### config.mk
export PLATFORM = asap7
export DESIGN_NAME = cpu_control_fsm
export DESIGN_NICKNAME = d
export VERILOG_FILES = /design/src/rtl/cpu_control_fsm.sv
export SDC_FILE = /design/constraint.sdc
export NUM_CORES = 1
export LEC_CHECK = 0
export BUFFER_PORTS_ARGS = -buffer_cell BUFx2_ASAP7_75t_R
export CAP_MARGIN = 20
export CELL_PAD_IN_SITES_DETAIL_PLACEMENT = 2
export CELL_PAD_IN_SITES_GLOBAL_PLACEMENT = 2
export CORE_MARGIN = 2.5
export CORE_UTILIZATION = 33
export CORNER = WC
export DETAILED_ROUTE_END_ITERATION = 12
export HOLD_SLACK_MARGIN = 8.0
export PLACE_DENSITY = 0.87
export SYNTH_ARGS = -nofsm -noshare
export SYNTH_HDL_FRONTEND = slang
export SYNTH_SLANG_ARGS = --single-unit
### constraint.sdc
# times in ps, capacitances in fF
create_clock -name CLK -period 350 [get_ports CLK]
set_input_delay 35 -clock CLK [delete_from_list [all_inputs] [get_ports CLK]]
set_output_delay 35 -clock CLK [all_outputs]
set_load 1 [all_outputs]
### src/rtl/cpu_control_fsm.sv
// cpu_control_fsm: multi-cycle fetch/decode/execute/writeback controller with registered outputs
module cpu_control_fsm #(
  parameter int EXEC_CYCLES = 2
) (
  input  logic        CLK,
  input  logic        RESET,
  input  logic [31:0] INSTRUCTION,
  input  logic        IMEM_BUSYWAIT,
  input  logic        ZERO,
  output logic        IMEM_READ,
  output logic [2:0]  ALUOP,
  output logic        IMMSEL,
  output logic        NEGSEL,
  output logic [2:0]  READREG1,
  output logic [2:0]  READREG2,
  output logic [2:0]  WRITEREG,
  output logic [7:0]  IMMEDIATE,
  output logic [7:0]  OFFSET,
  output logic        REG_WRITE,
  output logic        PC_EN,
  output logic        JUMP,
  output logic        BRANCH_TAKEN,
  output logic        ILLEGAL
);
  typedef enum logic [2:0] {RST, FETCH, DECODE, EXECUTE, WRITEBACK, HALT} state_t;
  state_t      state, state_d;
  logic [31:0] ir, ir_d;
  logic [3:0]  cnt, cnt_d;
  logic [7:0]  op;
  logic        imem_read_d, immsel_d, negsel_d, reg_write_d, pc_en_d, jump_d, branch_d, illegal_d;
  logic [2:0]  aluop_d, rr1_d, rr2_d, wr_d;
  logic [7:0]  imm_d, off_d;
  logic        unused_ir_bits;
  assign op = ir[31:24];
  assign unused_ir_bits = ^ir[15:11];
  // Next state plus the value every output register takes on the coming edge;
  // outputs are computed for the state being entered so they are valid throughout it.
  always_comb begin
    state_d = state;
    ir_d = ir;
    cnt_d = cnt;
    imem_read_d = 1'b0;
    aluop_d = ALUOP;
    immsel_d = IMMSEL;
    negsel_d = NEGSEL;
    rr1_d = READREG1;
    rr2_d = READREG2;
    wr_d = WRITEREG;
    imm_d = IMMEDIATE;
    off_d = OFFSET;
    reg_write_d = 1'b0;
    pc_en_d = 1'b0;
    jump_d = 1'b0;
    branch_d = 1'b0;
    illegal_d = ILLEGAL;
    case (state)
      RST: begin
        state_d = FETCH;
        imem_read_d = 1'b1;
      end
      FETCH: begin
        state_d = IMEM_BUSYWAIT ? FETCH : DECODE;
        imem_read_d = IMEM_BUSYWAIT;
        ir_d = IMEM_BUSYWAIT ? ir : INSTRUCTION;
      end
      DECODE: begin
        if (op > 8'h07) begin
          state_d = HALT;
          illegal_d = 1'b1;
        end else begin
          state_d = EXECUTE;
          cnt_d = 4'(EXEC_CYCLES - 1);
          aluop_d = (op == 8'h02 || op == 8'h03 || op == 8'h07) ? 3'b001 :
                    (op == 8'h04) ? 3'b010 : (op == 8'h05) ? 3'b011 : 3'b000;
          immsel_d = op == 8'h00;
          negsel_d = op == 8'h03 || op == 8'h07;
          rr1_d = ir[10:8];
          rr2_d = ir[2:0];
          wr_d = ir[18:16];
          imm_d = ir[7:0];
          off_d = ir[23:16];
        end
      end
      EXECUTE: begin
        if (cnt == 4'd0) begin
          state_d = WRITEBACK;
          pc_en_d = 1'b1;
          reg_write_d = op <= 8'h05;
          jump_d = op == 8'h06;
          branch_d = op == 8'h07 && ZERO;
        end else begin
          cnt_d = cnt - 4'd1;
        end
      end
      WRITEBACK: begin
        state_d = FETCH;
        imem_read_d = 1'b1;
      end
      HALT: state_d = HALT;
      default: state_d = RST;
    endcase
  end
  // State, IR, counter and all output registers; reset clears them without a clock
  always_ff @(posedge CLK or negedge RESET) begin
    if (!RESET) begin
      state <= RST;
      ir <= '0;
      cnt <= '0;
      IMEM_READ <= 1'b0;
      ALUOP <= '0;
      IMMSEL <= 1'b0;
      NEGSEL <= 1'b0;
      READREG1 <= '0;
      READREG2 <= '0;
      WRITEREG <= '0;
      IMMEDIATE <= '0;
      OFFSET <= '0;
      REG_WRITE <= 1'b0;
      PC_EN <= 1'b0;
      JUMP <= 1'b0;
      BRANCH_TAKEN <= 1'b0;
      ILLEGAL <= 1'b0;
    end else begin
      state <= state_d;
      ir <= ir_d;
      cnt <= cnt_d;
      IMEM_READ <= imem_read_d;
      ALUOP <= aluop_d;
      IMMSEL <= immsel_d;
      NEGSEL <= negsel_d;
      READREG1 <= rr1_d;
      READREG2 <= rr2_d;
      WRITEREG <= wr_d;
      IMMEDIATE <= imm_d;
      OFFSET <= off_d;
      REG_WRITE <= reg_write_d;
      PC_EN <= pc_en_d;
      JUMP <= jump_d;
      BRANCH_TAKEN <= branch_d;
      ILLEGAL <= illegal_d;
    end
  end
endmodule

### asap7_excerpts/config.mk
# Some lines of asap7/config.mk
# The design's config.mk overrides what is set with ?=.
export DONT_USE_CELLS          = *x1p*_ASAP7* *xp*_ASAP7*
export DONT_USE_CELLS          += SDF* ICG*
export MIN_ROUTING_LAYER       ?= M2
export MIN_CLK_ROUTING_LAYER   ?= M4
export MAX_ROUTING_LAYER       ?= M7
### asap7_excerpts/tech.lef
# Some lines of asap7/lef/asap7_tech_1x_201209.lef
LAYER M2
  TYPE ROUTING ;
  DIRECTION HORIZONTAL ;
  WIDTH 0.018 ;
  PITCH 0.045 0.036 ;
END M2
LAYER M3
  TYPE ROUTING ;
  DIRECTION VERTICAL ;
  PITCH 0.036 ;
  WIDTH 0.018 ;
END M3
LAYER M4
  TYPE ROUTING ;
  DIRECTION HORIZONTAL ;
  PITCH 0.048 ;
  WIDTH 0.024 ;
END M4
LAYER M5
  TYPE ROUTING ;
  DIRECTION VERTICAL ;
  PITCH 0.048 ;
  WIDTH 0.024 ;
END M5
LAYER M6
  TYPE ROUTING ;
  DIRECTION HORIZONTAL ;
  PITCH 0.064 ;
  WIDTH 0.032 ;
END M6
LAYER M7
  TYPE ROUTING ;
  DIRECTION VERTICAL ;
  PITCH 0.064 ;
  WIDTH 0.032 ;
  TYPE ROUTING ;
  DIRECTION VERTICAL ;
END M7
# Some lines of asap7/lef/asap7sc7p5t_28_R_1x_220121a.lef
SITE asap7sc7p5t
  CLASS CORE ;
  SIZE 0.054 BY 0.270 ;
END asap7sc7p5t
### asap7_excerpts/setRC.tcl
# Some lines of asap7/setRC.tcl
# kohm/um and fF/um, for estimates until the routed wires are extracted.
set_layer_rc -layer M2 -resistance 4.62311E-02 -capacitance 1.84542E-01
set_layer_rc -layer M3 -resistance 3.63251E-02 -capacitance 1.53955E-01
set_layer_rc -layer M4 -resistance 2.03083E-02 -capacitance 1.89434E-01
set_layer_rc -layer M5 -resistance 1.93005E-02 -capacitance 1.71593E-01
set_layer_rc -layer M6 -resistance 1.18619E-02 -capacitance 1.76146E-01
set_layer_rc -layer M7 -resistance 1.25311E-02 -capacitance 1.47030E-01
set_wire_rc -signal -resistance 3.23151E-02 -capacitance 1.73323E-01
set_wire_rc -clock -resistance 5.13971E-02 -capacitance 1.44549E-01
### asap7_excerpts/cells.lib
/* Parts of the Liberty data used for synthesis and timing (excerpt, values as in the source). It
   holds, for a selection of cell families, the type with the most total area after synthesis of the
   first run. It also covers part of the worst setup path after layout of the first run. Delay
   tables are given for some arcs of that path. All files have the units and conditions of the
   first. Everything else is left out. */
/* asap7/lib/NLDM/asap7sc7p5t_AO_RVT_SS_nldm_211120.lib.gz */
library (asap7sc7p5t_AO_RVT_SS_nldm_211120) {
  delay_model : table_lookup;
  capacitive_load_unit (1,ff);
  leakage_power_unit : "1pW";
  time_unit : "1ps";
  voltage_unit : "1V";
  nom_temperature : 100;
  nom_voltage : 0.63;
  operating_conditions (PVT_0P63V_100C) {
    process : 1;
    temperature : 100;
    voltage : 0.63;
  }
  cell (AO21x1_ASAP7_75t_R) {
    area : 0.08748;
    leakage_power () {
      value : 1595.57;
    }
    pin (Y) {
      direction : output;
      function : "(A1 * A2) + (B)";
    }
    pin (A1) {
      direction : input;
      capacitance : 0.514506;
    }
    pin (A2) {
      direction : input;
      capacitance : 0.528252;
    }
    pin (B) {
      direction : input;
      capacitance : 0.529141;
    }
  }
}
/* asap7/lib/NLDM/asap7sc7p5t_INVBUF_RVT_SS_nldm_220122.lib.gz */
library (asap7sc7p5t_INVBUF_RVT_SS_nldm_211120) {
  lu_table_template (delay_template_7x7_x1) {
    variable_1 : input_net_transition;
    variable_2 : total_output_net_capacitance;
  }
  cell (BUFx6f_ASAP7_75t_R) {
    area : 0.1458;
    pin (Y) {
      direction : output;
      function : "A";
      timing () {
        related_pin : "A";
        timing_sense : positive_unate;
        timing_type : combinational;
        cell_rise (delay_template_7x7_x1) {
          index_1 ("5, 10, 20, 40, 80, 160, 320");
          index_2 ("2.88, 5.76, 11.52, 23.04, 46.08, 92.16, 184.32");
          values ( \
            "20.5335, 24.3213, 31.0418, 43.7513, 68.6791, 118.332, 217.476", \
            "22.4354, 26.2877, 32.9521, 45.683, 70.6435, 120.283, 219.439", \
            "26.0903, 29.8465, 36.5101, 49.2132, 74.2049, 123.891, 223.056", \
            "32.6793, 36.4116, 43.1712, 55.8653, 80.8319, 130.511, 229.672", \
            "41.9632, 45.89, 52.7456, 65.4894, 90.5078, 140.126, 239.295", \
            "55.0518, 59.2984, 66.3618, 79.146, 104.113, 153.693, 252.871", \
            "72.2747, 77.3622, 84.9622, 97.9026, 122.668, 172.183, 271.924" \
          );
        }
      }
    }
    pin (A) {
      direction : input;
      capacitance : 1.11924;
    }
  }
}
/* asap7/lib/NLDM/asap7sc7p5t_OA_RVT_SS_nldm_211120.lib.gz */
library (asap7sc7p5t_OA_RVT_SS_nldm_211120) {
  cell (OA21x2_ASAP7_75t_R) {
    area : 0.10206;
    leakage_power () {
      value : 2495.68;
    }
    pin (Y) {
      direction : output;
      function : "(A1 * B) + (A2 * B)";
    }
    pin (A1) {
      direction : input;
      capacitance : 0.513005;
    }
    pin (A2) {
      direction : input;
      capacitance : 0.542924;
    }
    pin (B) {
      direction : input;
      capacitance : 0.531608;
    }
  }
}
/* asap7/lib/NLDM/asap7sc7p5t_SEQ_RVT_SS_nldm_220123.lib */
library (asap7sc7p5t_SEQ_RVT_SS_nldm_220123) {
  lu_table_template (delay_template_7x7) {
    variable_1 : input_net_transition;
    variable_2 : total_output_net_capacitance;
  }
  cell (DFFASRHQNx1_ASAP7_75t_R) {
    area : 0.37908;
    leakage_power () {
      value : 4004.39;
    }
    pin (QN) {
      direction : output;
      function : "IQN";
      timing () {
        related_pin : "CLK";
        timing_sense : non_unate;
        timing_type : rising_edge;
        cell_rise (delay_template_7x7) {
          index_1 ("5, 10, 20, 40, 80, 160, 320");
          index_2 ("0.72, 1.44, 2.88, 5.76, 11.52, 23.04, 46.08");
          values ( \
            "75.4111, 83.5419, 97.0244, 119.339, 158.132, 232.379, 380.235", \
            "77.2531, 85.3986, 98.8772, 121.191, 159.987, 234.236, 382.081", \
            "80.9714, 89.1247, 102.605, 124.919, 163.711, 237.961, 385.814", \
            "87.9139, 96.0466, 109.524, 131.846, 170.7, 245.036, 392.446", \
            "98.813, 106.946, 120.426, 142.748, 181.592, 255.913, 403.476", \
            "114.235, 122.371, 135.837, 158.144, 196.988, 271.286, 418.959", \
            "135.732, 143.872, 157.338, 179.663, 218.5, 292.651, 440.443" \
          );
        }
      }
    }
    pin (CLK) {
      direction : input;
      capacitance : 0.433982;
    }
    pin (D) {
      direction : input;
      capacitance : 0.527811;
    }
    pin (RESETN) {
      direction : input;
      capacitance : 0.704025;
    }
    pin (SETN) {
      direction : input;
      capacitance : 1.02641;
    }
    ff (IQN,IQNN) {
      clear : "!SETN";
      clocked_on : "CLK";
      next_state : "!D";
      preset : "!RESETN";
    }
  }
}
/* asap7/lib/NLDM/asap7sc7p5t_SIMPLE_RVT_SS_nldm_211120.lib.gz */
library (asap7sc7p5t_SIMPLE_RVT_SS_nldm_211120) {
  lu_table_template (delay_template_7x7_x1) {
    variable_1 : input_net_transition;
    variable_2 : total_output_net_capacitance;
  }
  cell (AND5x2_ASAP7_75t_R) {
    area : 0.2916;
    pin (Y) {
      direction : output;
      function : "(A * B * C * D * E)";
      timing () {
        related_pin : "E";
        timing_sense : positive_unate;
        timing_type : combinational;
        cell_rise (delay_template_7x7_x1) {
          index_1 ("5, 10, 20, 40, 80, 160, 320");
          index_2 ("5.76, 11.52, 23.04, 46.08, 92.16, 184.32, 368.64");
          values ( \
            "73.4575, 94.1477, 132.132, 206.246, 353.888, 648.875, 1238.82", \
            "74.9466, 95.5762, 133.603, 207.703, 355.331, 650.351, 1240.3", \
            "77.3268, 98.0299, 136.018, 210.127, 357.77, 652.858, 1242.72", \
            "81.2352, 101.884, 139.911, 214.025, 361.648, 656.757, 1246.61", \
            "87.4116, 108.187, 146.21, 220.31, 367.953, 662.954, 1252.9", \
            "96.2637, 117.314, 155.589, 229.813, 377.411, 672.512, 1262.36", \
            "107.701, 129.332, 167.969, 242.494, 390.244, 685.423, 1275.25" \
          );
        }
      }
    }
    pin (A) {
      direction : input;
      capacitance : 0.930814;
    }
    pin (B) {
      direction : input;
      capacitance : 0.885103;
    }
    pin (C) {
      direction : input;
      capacitance : 0.912315;
    }
    pin (D) {
      direction : input;
      capacitance : 0.881985;
    }
    pin (E) {
      direction : input;
      capacitance : 0.86807;
    }
  }
  cell (NAND2x1_ASAP7_75t_R) {
    area : 0.08748;
    leakage_power () {
      value : 1019.9;
    }
    pin (Y) {
      direction : output;
      function : "(!A) + (!B)";
    }
    pin (A) {
      direction : input;
      capacitance : 0.924899;
    }
    pin (B) {
      direction : input;
      capacitance : 0.924444;
    }
  }
  cell (NOR2x1_ASAP7_75t_R) {
    area : 0.08748;
    leakage_power () {
      value : 1352.53;
    }
    pin (Y) {
      direction : output;
      function : "(!A * !B)";
    }
    pin (A) {
      direction : input;
      capacitance : 0.940205;
    }
    pin (B) {
      direction : input;
      capacitance : 0.955654;
    }
  }
}
Yosys cells after proc, flatten, opt, wreduce, memory -nomap -nowiden. Cells that the tools add are included.

Flip-flop bits (word level): 75. Bits of input ports: 36. Output and inout bits: 36. Word-level logic and storage cells: 68.

Add/sub/neg operators: 1. Muxes and demuxes: 19. Bitwise logic cells: 2. Equal/unequal tests: 14. Reductions and logical operators: 13. $lt $le $gt $ge: 2.

Operators by type and width (count): $eq A8 B3 Y1 const B (4); $eq A8 B2 Y1 const B (2); $pmux W3 S5 (1); $gt A8 B3 Y1 const B (1); $le A8 B3 Y1 const B (1); $logic_not A8 Y1 (1); $mux W1 (8); $mux W2 (4); $mux W4 (2); $pmux W4 S2 (1); $eq A3 B2 Y1 const B (2); $eq A3 B3 Y1 const B (2); $mux W3 (2); $ne A2 B2 Y1 const B (3); $reduce_and A2 Y1 (3); $logic_not A4 Y1 (1); $sub A4 B1 Y4 const B (1); $eq A3 B1 Y1 const B (1); $logic_not A3 Y1 (1); $logic_or A1 B1 Y1 (3); $reduce_and A3 Y1 (1); $not A1 Y1 (2); $pmux W1 S2 (1); $reduce_bool A2 Y1 (1); other kinds (2) (2).

Longest topological paths before layout. Gate-level depths: netlist of the first run.

Depth in word-level cells: 4. Mapped depth: 7. Mapped depth without buffers: 4.

Least setup slack after synthesis of the first run. OpenSTA, ideal clock, no wires.

Path kind: reg2reg. Start point: reg ir[30]. End point: reg NEGSEL. Buffers on the path: 2. Stages on the path, launching flop included: 7. Slack: -19.8 ps. Setup time: 34.0 ps. Required time: 316.0 ps. Clock period less this slack: 369.8 ps. Data arrival time: 335.8 ps. Cells stage by stage: DFFASRHQNx1 -> AND5x2 -> AND4x1 -> BUFx6f -> BUFx12f -> AND3x1 -> AO21x2.

Cells in the longest elaborated chain, start to end: 3. Elaborated cells between the ends (all ways): 6. Classes of those cells: order compare (1); eq/ne (2); bitwise (1); reduce/logical (2).

Ends and longest elaborated chain: from (decl) (line 27) `logic [31:0] ir, ir_d;`; from (signal assigned) (line 125) `ir <= ir_d;`; $gt A8 B3 Y1 (line 67) `if (op > 8'h07) begin`; $not A1 Y1 (no source line); $reduce_and A2 Y1 (no source line); to (signal assigned) (line 130) `NEGSEL <= negsel_d;`; to (decl) (line 13) `output logic NEGSEL,`.

Several ways; a longest one is shown, not always the timed one. A chain may end at the register's enable or synchronous reset.

Worst setup path in the final report of the first run.
Start point: reg ir[29]. End point: reg IMMSEL.

Cells in the longest elaborated chain, start to end: 3. Elaborated cells between the ends (all ways): 4. Classes of those cells: order compare (1); bitwise (1); reduce/logical (2).

Ends and longest elaborated chain: $gt A8 B3 Y1 (line 67); $not A1 Y1 (no source line); $reduce_and A2 Y1 (no source line); to (signal assigned) (line 129) `IMMSEL <= immsel_d;`; to (decl) (line 12) `output logic IMMSEL,`.

Several ways; a longest one is shown, not always the timed one.

Cells and area after synthesis of the first run, for the excerpt's cell types.
Cells by type: DFFASRHQNx1 (count 63, total area 23.882 um^2); AO21x1 (count 30, total area 2.624 um^2); OA21x2 (count 24, total area 2.449 um^2); NAND2x1 (count 26, total area 2.274 um^2); NOR2x1 (count 25, total area 2.187 um^2); AND5x2 (count 1, total area 0.292 um^2); BUFx6f (count 2, total area 0.292 um^2); types not in the excerpt (24) (count 96, total area 7.290 um^2); total (count 267, total area 41.291 um^2).

Worst setup path after layout of the first run, arc by arc. Extracted parasitics: loads include the wires, and delays are computed at the effective capacitance, not at the whole load.

Path kind: reg2reg. Launch clock arrival: 91.8 ps.

Arcs: DFFASRHQNx1 (arc CLK -> QN, edges rise -> rise, wire delay to the input 0.0 ps, input transition 37.9 ps, fanout 2, output load 1.73 fF, arc delay 98.0 ps, output arrival 189.8 ps); AND5x2 (arc E -> Y, edges rise -> rise, wire delay to the input 0.2 ps, input transition 46.1 ps, fanout 2, output load 1.58 fF, arc delay 67.2 ps, output arrival 257.2 ps); AND4x2 (arc D -> Y, edges rise -> rise, wire delay to the input 0.2 ps, input transition 26.5 ps, fanout 2, output load 2.44 fF, arc delay 61.5 ps, output arrival 318.8 ps); BUFx6f (arc A -> Y, edges rise -> rise, wire delay to the input 0.2 ps, input transition 34.7 ps, fanout 6, output load 5.46 fF, arc delay 33.7 ps, output arrival 352.7 ps); AND4x1 (arc D -> Y, edges rise -> rise, wire delay to the input 0.9 ps, input transition 20.6 ps, fanout 1, output load 0.60 fF, arc delay 45.4 ps, output arrival 399.0 ps); AO21x1 (arc B -> Y, edges rise -> rise, wire delay to the input 0.0 ps, input transition 22.1 ps, fanout 1, output load 0.70 fF, arc delay 25.4 ps, output arrival 424.5 ps).

Data arrival time: 424.5 ps. Required time: 410.9 ps. Slack: -13.7 ps.

==> results of run 1 <==
[layer usage]
metal	global-route usage, %	up-vias	share of wire (%)
M7	0	-	0
M4	3.51	33	12
M6	0	0	0
M5	1.41	0	3.1
M3	12.1	179	51
M1	-	1199	-
M2	10.3	1814	34
[worst max-delay path, cell delays in order, from the launching register on]
cell,delay (ps)
DFFASRHQNx1,98
AND5x2,67
AND4x2,61
BUFx6f,34
AND4x1,45
AO21x1,25
[cell usage in the layout (no fill, tap or decap), types with 6 or more instances in the layout]
cell and n:
AO21x1 30, OA21x2 24, INVx1 38, BUFx2 143, BUFx4 9, DFFASRHQNx1 63, NAND2x1 26, AND2x2 6
NOR2x1 25, TIEHIx1 63, BUFx6f 7
[path summary, 6_finish.rpt]
kind | startpoint | endpoint | slack (ps) | cells past startpoint
max in group asynchronous | RESET | ir[24]$_DFFE_PN0P_ | 247 | 4
setup reg to reg | ir[29]$_DFFE_PN0P_ | IMMSEL$_DFFE_PN0P_ | -14 | 5
hold / removal | RESET | ir[30]$_DFFE_PN0P_ | 13 | 4
hold reg to reg | ILLEGAL$_DFFE_PN0P_ | ILLEGAL$_DFFE_PN0P_ | 81 | 1
setup / recovery | ir[29]$_DFFE_PN0P_ | IMMSEL$_DFFE_PN0P_ | -14 | 5
min in group CLK | ZERO | BRANCH_TAKEN$_DFF_PN0_ | 20 | 4
[what timing repair did]
action / CTS / global route
hold endpoints to repair: 59 / 0
cloned: 0 / 1
pin swaps: 2 / 3
gates resized for setup: 1 / 12
endpoints found under the setup margin: 45 / 44
hold buffers: 57 / 0
setup buffers: 4 / 3
[power by group]
part	total, µW	switching [µW]	internal (µW)
sequential	113	0.113	112
clock	128	63.2	64.7
combinational	22.5	11.6	10.3
[sequential cells by signal, indices dropped and copies added (netlist names)]
register and cells:
NEGSEL 1, PC_EN 1, IMMSEL 1, ir 27
ALUOP 2, state 3, ILLEGAL 1, OFFSET 6
READREG1 3, IMMEDIATE 6, cnt 4, JUMP 1
IMEM_READ 1, BRANCH_TAKEN 1, REG_WRITE 1, WRITEREG 2
READREG2 2
[kinds of logic after synthesis]
logic type,count (synthesis)
DFF,63
AOI/OAI and AO/OA,62
other,2
and+or+nand+nor,77
buffers and inverters,62
xor gates and xnor gates,1
[cell type report]
type | count | area [µm²]
Tie cell | 64 | 2.80
Timing Repair Buffer | 160 | 13.2
Inverter | 40 | 1.78
Clock inverter | 4 | 0.321
Clock buffer | 12 | 1.47
Tap cell | 80 | 2.33
Sequential cell | 63 | 23.9
Multi-Input combinational cell | 140 | 13.5
Fill cell | 818 | 60.8
[per-stage QoR]
step / instance area (µm²) / std cells / setup WS (ps) / TNS [ps]
2_1_floorplan: 44.0 / 329 / -19.8 / -102
3_3_place_gp: 52.0 / 482 / -3.87 / -23.5
6_report: 59.3 / 563 / -13.7 / -238
5_1_grt: 59.3 / 563 / -21.2 / -388
4_1_cts: 58.2 / 559 / -4.68 / -50.1
3_5_place_dp: 52.0 / 482 / -5.78 / -25.3
==> results.cfg, run 1 <==
[sta]
finalClockSkew_ps = 8.63
drv_slew = 0
relSlewSlack_pct = 38.9
finalSetupViolCount = 24
post-route-min-period_ps = 364
worst_pin_slew_ps = 196
whs_ps = 13.0
clock.fmax_mhz = 2750
rsz0062_at_grt = true
fin_crit_sh_pct = 104
hold_viol_final = 0
fin_ws_ps = -13.7

[grt]
grt_pass1_wl_mm = 1.85
track_usage_pct = 5.62
grt_max_degree = 31
first_global_vias = 3221
gr-total-overflow = 0

[pwr]
power_leakage_uw = 0.761
ir_worst_vdd_mv = 1.98
p_per_area_nw_per_um2 = 4430
finalPower_uw = 263

[synth]
netlist_top_cells_count = DFFASRHQNx1, INVx1, AO21x1
synth_area_um2 = 41.3
synth_seq_area_share_pct = 57.8
synth.avg_cell_area_um2 = 0.155
synthDistinctLibCells = 31
synth_comb_area_leader = simple AND/OR/NAND/NOR gates
synth.most_common_cell = DFFASRHQNx1
synth_compound_area_share_pct = 14.8
synth_top_area_share_pct = 57.8
ys.flop_type = DFFASRHQNx1
synth_simple_gate_area_share_pct = 17.4
syn_inst = 267
synth_area_leader_cell = DFFASRHQNx1
ys.warnings.count = 1
synthXorXnorAreaFrac_pct = 0.388
synthArstFlopShare_pct = 100
ys_ff_latch = 63
post_synth_fa_ha_maj_area_fraction_pct = 0
synthTopCellsByArea = DFFASRHQNx1, AO21x1, OA21x2

[die]
start_util_pct = 34.4
die-height_um = 16.2
io_pins = 72
core_area_um2 = 120
dieArea_um2 = 262
rows = 40
die_width_um = 16.2

[routing]
first_pass_iters = 2
drc = 0
num_vias = 3225
drt_iter0_markers = 52
ant_nets = 0
m4_length_um = 146
wl_m2_um = 428
totalWireLength_mm = 1.26
via_per_inst = 5.73
post_drt_wl_per_cell_um = 2.23
wl_m3_um = 641

[clocking]
clkLatencyLatePin_ps = 92
cts_tree = done
clk_pin_slew_worst_paths_ps = 38
clockRootBuffer = BUFx4
cts_buffer_depth = 2
htree_num_levels = 3
clock-sinks = 63
cts_inserted_buffers = 9

[worst_setup_path]
cp.required_ps = 411
cp_data_arrival_time_ps = 425
endpoint_kind = flip-flop
crit_type = flip-flop to flip-flop
crit_fanout = 6
start_kind = flip-flop

[finish]
syn_to_final_growth_pct = 43.6
n_antenna_cell = 0
final_core_util_pct = 49.4
drive_gt1_share_pct = 45.1
fin_nets = 514

[outcome]
status = complete, but fails checks
violations = negative setup slack

[job]
maxCapViolCount = 0

[placed_design]
portBuffers = 65
place_congestion = 0.513
place_hpwl_um = 788

[min_path]
hold_class = input pin to asynchronous set/reset pin
Note: power is estimated with default switching activity, not from simulation.
==> inputs of run 2 (changes only) <==
ABC_CLOCK_PERIOD_IN_PS = 400   (was not set)
CORE_UTILIZATION = 36   (was 33)
PLACE_DENSITY = 0.9   (was 0.87)
clock period = 400 ps   (was 350 ps; I/O delays follow)
==> run 2 against run 1 <==
Largest power group unchanged. Worst setup slack better by 26 ps. First-iteration DRC count is 73% higher. Combinational power is 13% lower. The flow now finishes without violations. Via count decreased by 0.34%. Register-to-register slack improved by 26 ps. Clock power down 14%. Utilization is 2.1 points higher. Final cell count decreased by 5.3%. Final area down 5.4%. Non-clock buffer count shrank 26. Critical path depth unchanged.
==> results.cfg, run 2 (synthesis gave the netlist of run 1 again) <==
[clocking]
clkLatencyLatePin_ps = 93
cts_inserted_buffers = 9
clk_pin_slew_worst_paths_ps = 37
clock-sinks = 63
htree_num_levels = 3
cts_tree = done
cts_buffer_depth = 2
clockRootBuffer = BUFx4
cts_resized = 0

[placed_design]
place_congestion = 0.524
place_hpwl_um = 741
portBuffers = 65
dp.cells = 460

[routing]
via_per_inst = 6.03
drt_iter0_markers = 90
num_vias = 3214
ant_nets = 0
post_drt_wl_per_cell_um = 2.38
totalWireLength_mm = 1.27
drc = 0
first_pass_iters = 4

[grt]
m4_usage_pct = 3.72
gr-total-overflow = 0
grt_pass1_wl_mm = 1.93
grt_use_m3_pct = 12.6
grt_most_used_layer = M3
use_m2_pct = 11.9
grt_max_degree = 37
track_usage_pct = 6.29
first_global_vias = 3268

[sta]
post-route-min-period_ps = 387
whs_ps = 13.1
hold_viol_final = 0
tns_ps = 0
rsz0062_at_grt = false
fin_crit_sh_pct = 96.9
clock.fmax_mhz = 2580
finalSetupViolCount = 0
drv_slew = 0
worst_pin_slew_ps = 246
finalClockSkew_ps = 7.54
relSlewSlack_pct = 23.1

[worst_setup_path]
r2r_cells = 5
crit_type = flip-flop to flip-flop
start_kind = flip-flop
crit_fanout = 22
worst-path-stages = 5
endpoint_kind = flip-flop
cp.required_ps = 462
path_delay_family = simple AND/OR/NAND/NOR gates
cp_data_arrival_time_ps = 449
crit_slowest_cell = DFFASRHQNx1
path_cells = AND5x2 > AND4x1 > BUFx6f > BUFx6f > OA21x2
path_common_cell = BUFx6f
max_stage_delay_ps = 103
worst-path-buf-inv = 2

[finish]
nFillCells = 744
mostFrequentLayoutCells = BUFx2, DFFASRHQNx1, TIEHIx1
syn_to_final_growth_pct = 35.9
drive_gt1_share_pct = 41.1
fin_nets = 488
regMostFlops = ir
instances_no_fill = 533
reg.largest.list = ir: 27 flops, IMMEDIATE: 6 flops, OFFSET: 6 flops
n_antenna_cell = 0
final_common_cell = BUFx2
largest_reg_flops = 27

[die]
start_util_pct = 37.8
dieArea_um2 = 247
core_area_um2 = 109
rows = 38
io_pins = 72
die-height_um = 15.7
die_width_um = 15.7

[outcome]
status = complete, no violations

[pwr]
clockPowerShare_pct = 48.3
ir_worst_vdd_mv = 1.70
p_sw_uw = 67.1
p_per_area_nw_per_um2 = 4070
p_int_uw = 161
p_sw_share_pct = 29.4
power_leakage_uw = 0.641
combPwrFrac_pct = 8.6
seqPwrFrac_pct = 43.1

[job]
maxCapViolCount = 0

[min_path]
hold_class = input pin to asynchronous set/reset pin
## run 2: final cells by class
type | count | area, µm² | share of cell area, %
clock buffers | 12 | 1.40 | 2.49
clock inverters | 4 | 0.321 | 0.572
inverters | 40 | 1.75 | 3.12
multi-input cells | 140 | 13.5 | 24.0
flip-flops and latches | 63 | 23.9 | 42.6
well taps | 76 | 2.22 | 3.95
tie cells | 64 | 2.80 | 4.99
repair buffers | 134 | 10.3 | 18.3
## run 2: final timing paths
check	start	to	slack, ps
max in group asynchronous	RESET	JUMP$_DFF_PN0_	273
hold / removal	RESET	ir[9]$_DFFE_PN0P_	13
min in group CLK	ZERO	BRANCH_TAKEN$_DFF_PN0_	24
hold reg to reg	ILLEGAL$_DFFE_PN0P_	ILLEGAL$_DFFE_PN0P_	82
setup / recovery	ir[31]$_DFFE_PN0P_	IMMEDIATE[6]$_DFFE_PN0P_	13
setup reg to reg	ir[31]$_DFFE_PN0P_	IMMEDIATE[6]$_DFFE_PN0P_	13
## run 2: routing by layer
metal	wire (µm)	vias to the layer above	share of wire [%]
M7	0	-	0
M6	0	0	0
M5	57	0	4.5
M4	165	40	13
M3	612	215	48
M2	432	1812	34
M1	-	1147	-
## run 2: power by group through the flow
| stage | Clock, µW | Sequential, µW | Combinational (µW) |
|---|---|---|---|
| global route | 115 | 98.5 | 20.9 |
| detailed placement | 0 | 101 | 11.2 |
| CTS | 109 | 98.6 | 18.6 |
| finish | 110 | 98.5 | 19.6 |
| global placement | 0 | 101 | 11.1 |
| floorplan | 0 | 101 | 4.02 |
## run 2: worst reg2reg max path, stage delays in order, from the launching register on
cell and delay (ps):
DFFASRHQNx1 103, AND5x2 68, AND4x1 51, BUFx6f 48
BUFx6f 49, OA21x2 38
## run 2: repair_timing
item / CTS / global route
endpoints found under the hold margin: 65 / 0
hold buffers: 57 / 0
setup buffers: 0 / 0
## run 2: metrics by stage
step           power (µW)  cell area, µm²  utilization (%)  worst slack [ps]
2_1_floorplan         105            44.0                -              30.2
3_3_place_gp          113            50.2             46.0              28.4
3_5_place_dp          113            50.2             46.0              23.8
4_1_cts               226            56.1             51.4              18.6
5_1_grt               234            56.1             51.4              4.96
6_report              228            56.1             51.4              12.5
==> inputs of run 3 (changes only) <==
--- a/config.mk
+++ b/config.mk
@@ -8,8 +8,7 @@
 export ABC_CLOCK_PERIOD_IN_PS = 400
 export BUFFER_PORTS_ARGS = -buffer_cell BUFx2_ASAP7_75t_R
-export CAP_MARGIN = 20
 export CELL_PAD_IN_SITES_DETAIL_PLACEMENT = 2
 export CELL_PAD_IN_SITES_GLOBAL_PLACEMENT = 2
-export CORE_MARGIN = 2.5
+export CORE_MARGIN = 1
 export CORE_UTILIZATION = 36
 export CORNER = WC
==> constraint.sdc (replaced) <==
# times in ps, capacitances in fF
create_clock -name CLK -period 400 [get_ports CLK]
set_input_delay 20 -clock CLK [delete_from_list [all_inputs] [get_ports CLK]]
set_output_delay 20 -clock CLK [all_outputs]
set_load 1 [all_outputs]
==> run 3 against run 2 <==
Largest power group unchanged. Clock skew increased by 1.6 ps. Sequential power about the same. Critical path depth unchanged. Register-to-register slack got worse by 17 ps. Sequential share of layout area decreased by 1.5 points. Hold slack got worse by 4.8 ps. Utilization increased by 0.52 points. The run now ends with negative setup slack unresolved. Routed wire length increased by 13%.
==> results.cfg, run 3 (synthesis gave the netlist of run 1 again) <==
[routing]
wl_m2_um = 495
post_drt_wl_per_cell_um = 2.57
via_per_inst = 6.22
first_pass_iters = 4
wl_m3_um = 765
drt_iter0_markers = 79
ant_nets = 0
dr.max_layer_used = M5
drc = 0
num_vias = 3475
m4_length_um = 134
totalWireLength_mm = 1.43

[min_path]
hold_class = input pin to asynchronous set/reset pin

[pwr]
power_leakage_uw = 0.678
p_int_uw = 177
combPwrFrac_pct = 9.1
p_sw_share_pct = 28.2
ir_worst_vdd_mv = 1.73
clockPowerShare_pct = 51.2
p_sw_uw = 70.0
p_per_area_nw_per_um2 = 4270
seqPwrFrac_pct = 39.7

[finish]
instances_no_fill = 559
n_antenna_cell = 0
stdcell_area_um2 = 58.2
syn_to_final_growth_pct = 40.9
largest_reg_flops = 27
drive_gt1_share_pct = 44.3
regMostFlops = ir
mostFrequentLayoutCells = BUFx2, DFFASRHQNx1, TIEHIx1
fin_nets = 512
final_common_cell = BUFx2
reg.largest.list = ir: 27 flops, IMMEDIATE: 6 flops, OFFSET: 6 flops

[worst_setup_path]
cp.required_ps = 462
endpoint_kind = flip-flop
rrSetupSlack_ps = -4
crit_fanout = 11
r2r-end = OFFSET[7]$_DFFE_PN0P_
start_kind = flip-flop
crit_type = flip-flop to flip-flop
r2r_cells = 5
cp_data_arrival_time_ps = 466
r2r_start = ir[31]$_DFFE_PN0P_

[die]
die-height_um = 12.7
rows = 39
start_util_pct = 36.9
die_width_um = 12.7
io_pins = 72
core_area_um2 = 112
dieArea_um2 = 162

[clocking]
cts_inserted_buffers = 9
cts_buffer_depth = 2
clockRootBuffer = BUFx4
clock-sinks = 63
htree_num_levels = 3
clk_pin_slew_worst_paths_ps = 36
clkLatencyLatePin_ps = 95
cts_tree = done

[grt]
grt_pass1_wl_mm = 1.87
first_global_vias = 3265
grt_max_degree = 40
gr-total-overflow = 0
track_usage_pct = 9.29

[sta]
hold_viol_final = 0
worst_pin_slew_ps = 167
post-route-min-period_ps = 404
clock.fmax_mhz = 2470
fin_crit_sh_pct = 101
relSlewSlack_pct = 48.0
fin_ws_ps = -4.17
finalClockSkew_ps = 9.16
finalSetupViolCount = 1
drv_slew = 0

[outcome]
status = complete, but fails checks
violations = negative setup slack

[placed_design]
place_hpwl_um = 634
dp.cells = 465
place_congestion = 0.533
dpl_cell_area_um2 = 50.5
portBuffers = 65

[job]
maxCapViolCount = 0
## run 3: critical path: stages, from the launching register on
cell and delay, ps:
DFFASRHQNx1 107, AND5x2 70, AND4x1 63, BUFx6f 44, BUFx3 46, OA21x2 40
## run 3: power groups by stage
stage / Sequential, µW / Clock, µW / Combinational [µW]
after floorplan: 101 / 0 / 4.02
after global placement: 101 / 0 / 11.2
after detailed placement: 101 / 0 / 11.3
after CTS: 98.6 / 124 / 19.3
after global routing: 98.4 / 131 / 23.8
final: 98.5 / 127 / 22.7
## run 3: worst max path at each step
stage                         start                      end  slack, ps  cells past startpoint
2_1_floorplan    ir[30]$_DFFE_PN0P_       NEGSEL$_DFFE_PN0P_         30                      6
3_3_place_gp     ir[27]$_DFFE_PN0P_  WRITEREG[0]$_DFFE_PN0P_         27                      5
3_5_place_dp     ir[30]$_DFFE_PN0P_  WRITEREG[0]$_DFFE_PN0P_         23                      5
4_1_cts        state[2]$_DFFE_PN0P_        ir[2]$_DFFE_PN0P_          6                      5
5_1_grt          ir[31]$_DFFE_PN0P_    OFFSET[7]$_DFFE_PN0P_         -8                      5
6_report         ir[31]$_DFFE_PN0P_    OFFSET[7]$_DFFE_PN0P_         -4                      5
## run 3: timing repair
action,CTS,global route
hold buffers,67,10
endpoints found under the hold margin,55,10
resized for setup,0,1
setup endpoints to repair,0,3
setup buffers,0,1
## run 3: area by class of cell
class / instances / area (µm²)
Inverter: 40 / 1.75
Clock inverter: 2 / 0.204
Sequential cell: 63 / 23.9
Multi-Input combinational cell: 140 / 13.5
Tap cell: 78 / 2.27
Clock buffer: 14 / 1.81
Timing Repair Buffer: 158 / 12.0
Tie cell: 64 / 2.80
Fill cell: 776 / 53.8
## run 3: stage by stage
stage / total power, µW / setup TNS [ps] / setup WS [ps] / hold slack, ps / utilization (%)
5_1_grt: 253 / -10.6 / -7.77 / 8.41 / 51.9
3_3_place_gp: 113 / 0 / 27.3 / 41.6 / 45.0
6_report: 248 / -4.17 / -4.17 / 8.36 / 51.9
4_1_cts: 242 / 0 / 6.25 / 8.09 / 51.2
2_1_floorplan: 105 / 0 / 30.2 / -8.25 / -
3_5_place_dp: 113 / 0 / 22.9 / 41.1 / 45.0
## run 3: per-layer routing
layer / GRT usage (%) / up-vias
M1: - / 1195
M2: 19.3 / 1986
M3: 19.8 / 256
M4: 3.15 / 38
M5: 3.23 / 0
M6: 0 / 0
M7: 0 / -
